<file path="config.mk">
export PLATFORM = asap7
export DESIGN_NAME = hazard_forward_ctrl
export DESIGN_NICKNAME = d
export VERILOG_FILES = /design/src/rtl/hazard_forward_ctrl.sv
export SDC_FILE = /design/constraint.sdc
export NUM_CORES = 1
export LEC_CHECK = 0
export ABC_AREA = 1
export BUFFER_PORTS_ARGS = -buffer_cell BUFx2_ASAP7_75t_R
export CAP_MARGIN = 15
export CORE_MARGIN = 2
export CORE_UTILIZATION = 49
export CORNER = BC
export CTS_CLUSTER_DIAMETER = 50
export DETAILED_ROUTE_END_ITERATION = 10
export HOLD_SLACK_MARGIN = 15.0
export PLACE_DENSITY = 0.79
export SYNTH_ARGS = -nofsm -noshare
export SYNTH_HDL_FRONTEND = slang
export SYNTH_SLANG_ARGS = --single-unit
</file>
<file path="constraint.sdc">
# times in ps, capacitances in fF
create_clock -name clk -period 215 [get_ports clk]
set_input_delay 43 -clock clk [delete_from_list [all_inputs] [get_ports clk]]
set_output_delay 43 -clock clk [all_outputs]
set_load 2 [all_outputs]
</file>
<file path="src/rtl/hazard_forward_ctrl.sv">
// hazard_forward_ctrl: operand-forwarding selects, load-use bubble sequencing,
// memory-busy freeze and a saturating stall/freeze cycle counter.
// Optional feature macro: FWD_WB_OUT_EN adds a lowest-priority WB/OUT
// forwarding source (select 11) and its wb_out_rd / wb_out_regWrite ports.
module hazard_forward_ctrl #(
    parameter int REG_AW          = 5,
    parameter int LOAD_USE_CYCLES = 1,
    parameter int STALL_CNT_W     = 16
) (
    input  logic                   clk,
    input  logic                   rst,
    input  logic [REG_AW-1:0]      if_id_rs1,
    input  logic [REG_AW-1:0]      if_id_rs2,
    input  logic [REG_AW-1:0]      id_ex_rs1,
    input  logic [REG_AW-1:0]      id_ex_rs2,
    input  logic [REG_AW-1:0]      id_ex_rd,
    input  logic                   id_ex_memRead,
    input  logic [REG_AW-1:0]      ex_mem_rd,
    input  logic                   ex_mem_regWrite,
    input  logic [REG_AW-1:0]      mem_wb_rd,
    input  logic                   mem_wb_regWrite,
`ifdef FWD_WB_OUT_EN
    input  logic [REG_AW-1:0]      wb_out_rd,
    input  logic                   wb_out_regWrite,
`endif
    input  logic                   mem_busy,
    output logic [1:0]             forward_a,
    output logic [1:0]             forward_b,
    output logic                   stall,
    output logic                   bubble,
    output logic                   freeze,
    output logic [STALL_CNT_W-1:0] stall_cnt
);

    typedef enum logic {RUN, LU_STALL} state_t;

    state_t                 state_q, state_d;
    logic [3:0]             lu_cnt_q, lu_cnt_d;
    logic [STALL_CNT_W-1:0] stall_cnt_q, stall_cnt_d;

    // Per-stage producer hit: stage writes a non-zero rd that matches the source.
    logic ex_a, ex_b, wb_a, wb_b, out_a, out_b;
    logic load_use;

    // Forwarding match terms and load-use detection.
    always_comb begin
        ex_a  = ex_mem_regWrite && (ex_mem_rd != '0) && (ex_mem_rd == id_ex_rs1);
        ex_b  = ex_mem_regWrite && (ex_mem_rd != '0) && (ex_mem_rd == id_ex_rs2);
        wb_a  = mem_wb_regWrite && (mem_wb_rd != '0) && (mem_wb_rd == id_ex_rs1);
        wb_b  = mem_wb_regWrite && (mem_wb_rd != '0) && (mem_wb_rd == id_ex_rs2);
`ifdef FWD_WB_OUT_EN
        out_a = wb_out_regWrite && (wb_out_rd != '0) && (wb_out_rd == id_ex_rs1);
        out_b = wb_out_regWrite && (wb_out_rd != '0) && (wb_out_rd == id_ex_rs2);
`else
        out_a = 1'b0;
        out_b = 1'b0;
`endif
        load_use = id_ex_memRead && (id_ex_rd != '0) &&
                   ((id_ex_rd == if_id_rs1) || (id_ex_rd == if_id_rs2));
    end

    // Operand selects: youngest producer wins; forced to regfile during reset.
    always_comb begin
        forward_a = 2'b00;
        forward_b = 2'b00;
        if (!rst) begin
            if (ex_a)       forward_a = 2'b10;
            else if (wb_a)  forward_a = 2'b01;
            else if (out_a) forward_a = 2'b11;
            if (ex_b)       forward_b = 2'b10;
            else if (wb_b)  forward_b = 2'b01;
            else if (out_b) forward_b = 2'b11;
        end
    end

    // Next state and control outputs; a busy memory freezes everything.
    always_comb begin
        state_d  = state_q;
        lu_cnt_d = lu_cnt_q;
        stall    = 1'b0;
        bubble   = 1'b0;
        freeze   = 1'b0;
        if (rst) begin
            state_d  = RUN;
            lu_cnt_d = '0;
        end else if (mem_busy) begin
            freeze = 1'b1;
        end else begin
            unique case (state_q)
                RUN: begin
                    if (load_use) begin
                        stall  = 1'b1;
                        bubble = 1'b1;
                        // First bubble is issued here; the rest come from LU_STALL.
                        if (LOAD_USE_CYCLES > 1) begin
                            state_d  = LU_STALL;
                            lu_cnt_d = 4'(LOAD_USE_CYCLES - 2);
                        end
                    end
                end
                LU_STALL: begin
                    stall  = 1'b1;
                    bubble = 1'b1;
                    if (lu_cnt_q == '0) state_d  = RUN;
                    else                lu_cnt_d = lu_cnt_q - 4'd1;
                end
                default: state_d = RUN;
            endcase
        end
    end

    // Saturating count of cycles spent stalled or frozen.
    always_comb begin
        stall_cnt_d = stall_cnt_q;
        if ((stall || freeze) && (stall_cnt_q != '1))
            stall_cnt_d = stall_cnt_q + 1'b1;
    end

    // State registers with synchronous reset.
    always_ff @(posedge clk) begin
        if (rst) begin
            state_q     <= RUN;
            lu_cnt_q    <= '0;
            stall_cnt_q <= '0;
        end else begin
            state_q     <= state_d;
            lu_cnt_q    <= lu_cnt_d;
            stall_cnt_q <= stall_cnt_d;
        end
    end

    assign stall_cnt = stall_cnt_q;

endmodule

</file>
==> flow_summary_export.csv <==
group,metric,value,unit
outcome,status,"completed",
pwr,p_leak,24.13,nW
floorplanning,fp.coreArea,57.97,µm²
worst_setup_path,crit_type,"in2out",
logic_synthesis,ys_top_cells_by_count,"INVx1, NOR2x1, XOR2x2",
drt,via_per_inst,5.680,
logic_synthesis,ys_ff_latch,21,
drt,wl_per_cell,1.571,µm
logic_synthesis,netlist_instances,232,
placed_design,portBuffers,63,
sta,period_share,0.9534,
clock_tree,htree_num_levels,1,
worst_setup_path,cp_data_arrival_time,162,ps
pwr,power_density,10250,mW/mm²
logic_synthesis,synth_cell_types,26,
logic_synthesis,synth_area_leaders,"DFFHQNx1, XOR2x2, NOR2x1",
logic_synthesis,synth_top_area_frac,0.2082,
worst_setup_path,cp_max_fo,4,
logic_synthesis,syn_area,29.41,µm²
drt,wl_m3,259,µm
sta,min_period,205.0,ps
floorplanning,rows,28,
clock_tree,cts_tree,"done",
logic_synthesis,ys.warnings.count,1,
sta,hold_violations,0,
sta,tightest_slew,43.39,ps
worst_hold_path,min-delay-path-class,"in2reg",
placed_design,globalplace.congestion,0.5450,
flow_run,cap_violations,0,
floorplanning,die_h,11.75,µm
logic_synthesis,yosysSeqAreaShare,0.2082,
global_route,grt-ovfl-total,0,
finish,layout.cells.non_filler,359,
logic_synthesis,synth.net_count,273,
floorplanning,die_w,11.75,µm
drt,vias,2039,
logic_synthesis,synth.avg_cell_area,0.1268,µm²
clock_tree,cts_made_buffers,3,
worst_setup_path,slowest_delay,25,ps
clock_tree,ctsHoldBuffers,0,
worst_setup_path,cpLargestDelayFamily,"buffers and inverters",
finish,multi_input_area,21.07,µm²
placed_design,placed_cells_incl_taps,353,
drt,drcViolationCount,0,
floorplanning,start_util,0.5073,
finish,n_antenna_cell,0,
clock_tree,path_clk_slew,27,ps
sta,fmax,4879,MHz
logic_synthesis,synth_top_area_cell,"DFFHQNx1",
placed_design,dp_slack,1.957,ps
sta,setup_tns,0,ps
logic_synthesis,async_flop_share,0,
finish,area_growth_syn_to_layout,24.29,%
finish,seq_area,6.138,µm²
drt,drt_iter0_drc,12,
logic_synthesis,synthFlopType,"DFFHQNx1",
global_route,grt_max_degree,17,
drt,ant_nets,0,
clock_tree,cts-root-buf,"BUFx2",
floorplanning,io_pins,64,
sta,fin_skew,3.282,ps
floorplanning,die_area,138.0,µm²
pwr,ir_drop,0.002821,V
finish,fin_nets,345,
clock_tree,clockBufferDepth,2,
worst_setup_path,critPathSlowestCell,"XOR2x2",
global_route,grt_use_total,0.05161,
global_route,grt_pass1_wl,946,µm
global_route,grt_pass1_vias,2074,
clock_tree,clock-sinks,21,
clock_tree,insertion_delay,36,ps
worst_setup_path,cp_num_buf_inv,3,
finish,drive_gt1_frac,0.4917,
sta,timing.hold.ws,28.42,ps
drt,wl_m2,207,µm
worst_setup_path,worstPathCellList,"BUFx2 -> XOR2x2 -> NOR2x1 -> INVx1 -> NOR2x1 -> OAI21x1 -> AOI21x1 -> BUFx2",
sta,slew_violations,0,
sta,setup_ws,10.03,ps
drt,first_pass_iters,3,
drt,m4_length,74,µm
finish,fillers,313,
placed_design,hpwl,504.7,µm
sta,setup_violations,0,
worst_setup_path,required,172,ps
worst_setup_path,start_kind,"input pin",
worst_setup_path,crit_path_end_kind,"output port",
sta,rsz0062_at_grt,"yes",
sta,maxSlewHeadroom,0.8644,
drt,wl,564,µm
==> power by group <==
part	leakage [nW]	switching [mW]	internal, mW
logic	20.3	0.0582	0.0660
clock network	0.359	0.0476	0.0506
registers	3.49	0.00267	0.150
total	24.1	0.108	0.266
==> stage by stage <==
step           utilization  area [µm²]  power [mW]
2_1_floorplan            -       29.42      0.2459
3_3_place_gp        0.6192       35.90      0.2813
3_5_place_dp        0.6192       35.90      0.2822
4_1_cts             0.6270       36.35      0.3761
5_1_grt             0.6305       36.55      0.3867
6_report            0.6305       36.55      0.3746
==> worst paths after layout <==
check	startpoint	slack, ps	endpoint	cells after the start
max	id_ex_rd[3]	10	bubble	8
min	mem_busy	28	state_q	2
max reg2reg	stall_cnt[0]	11	stall_cnt[11]	9
min reg2reg	lu_cnt_q[3]	44	lu_cnt_q[3]	1
==> flip-flops by register name, summed over array words and instances (netlist names) <==
register,cells
lu_cnt_q,4
stall_cnt,16
state_q,1
==> area by class of cell <==
type                       count  share of cell area
multi-input combinational    170              0.5764
timing repair buffer          73              0.1552
clock buffer                   4             0.01237
sequential                    21              0.1679
inverter                      35             0.04348
tap                           56             0.04467
==> kinds of logic (layout without fill, tap and decap cells) <==
kind of cell,after synthesis,count (layout),synth area share
compound gates,43,43,0.1641
flops,21,21,0.2082
simple gates,84,84,0.3178
xor+xnor,43,43,0.2345
buf+inv,41,112,0.07536
==> layer usage <==
metal / up-vias / share of wire / track usage
M7: - / 0 / 0
M6: 0 / 0 / 0
M5: 0 / 0.043 / 0.01701
M4: 25 / 0.13 / 0.03427
M3: 91 / 0.46 / 0.1027
M2: 1051 / 0.37 / 0.09859
M1: 872 / - / -
==> cells in the final DEF (no fill, tap or decap) <==
cell and instances:
BUFx6f 3, NOR3x2 1, INVx2 4, XOR2x2 27, DFFHQNx2 1, OR5x1 3
NAND3x2 2, OA211x2 1, NAND3x1 4, NOR3x1 4, AND3x1 5, BUFx12 1
OR2x2 1, BUFx3 6, BUFx2 66, OA21x2 3, NAND2x1 12, NAND2x2 10
OAI21x1 20, DFFHQNx1 20, AND2x2 5, OR4x1 2, INVx1 31, NOR2x2 1
AND4x1 3, AO21x1 5, AOI21x1 14, NOR2x1 31, XNOR2x2 16, BUFx4f 1
==> timing repair <==
item / CTS / global route
endpoints found under the setup margin: 0 / 15
setup buffers: 0 / 2
resized for setup: 0 / 1
Power figures use the tool's default switching activity.
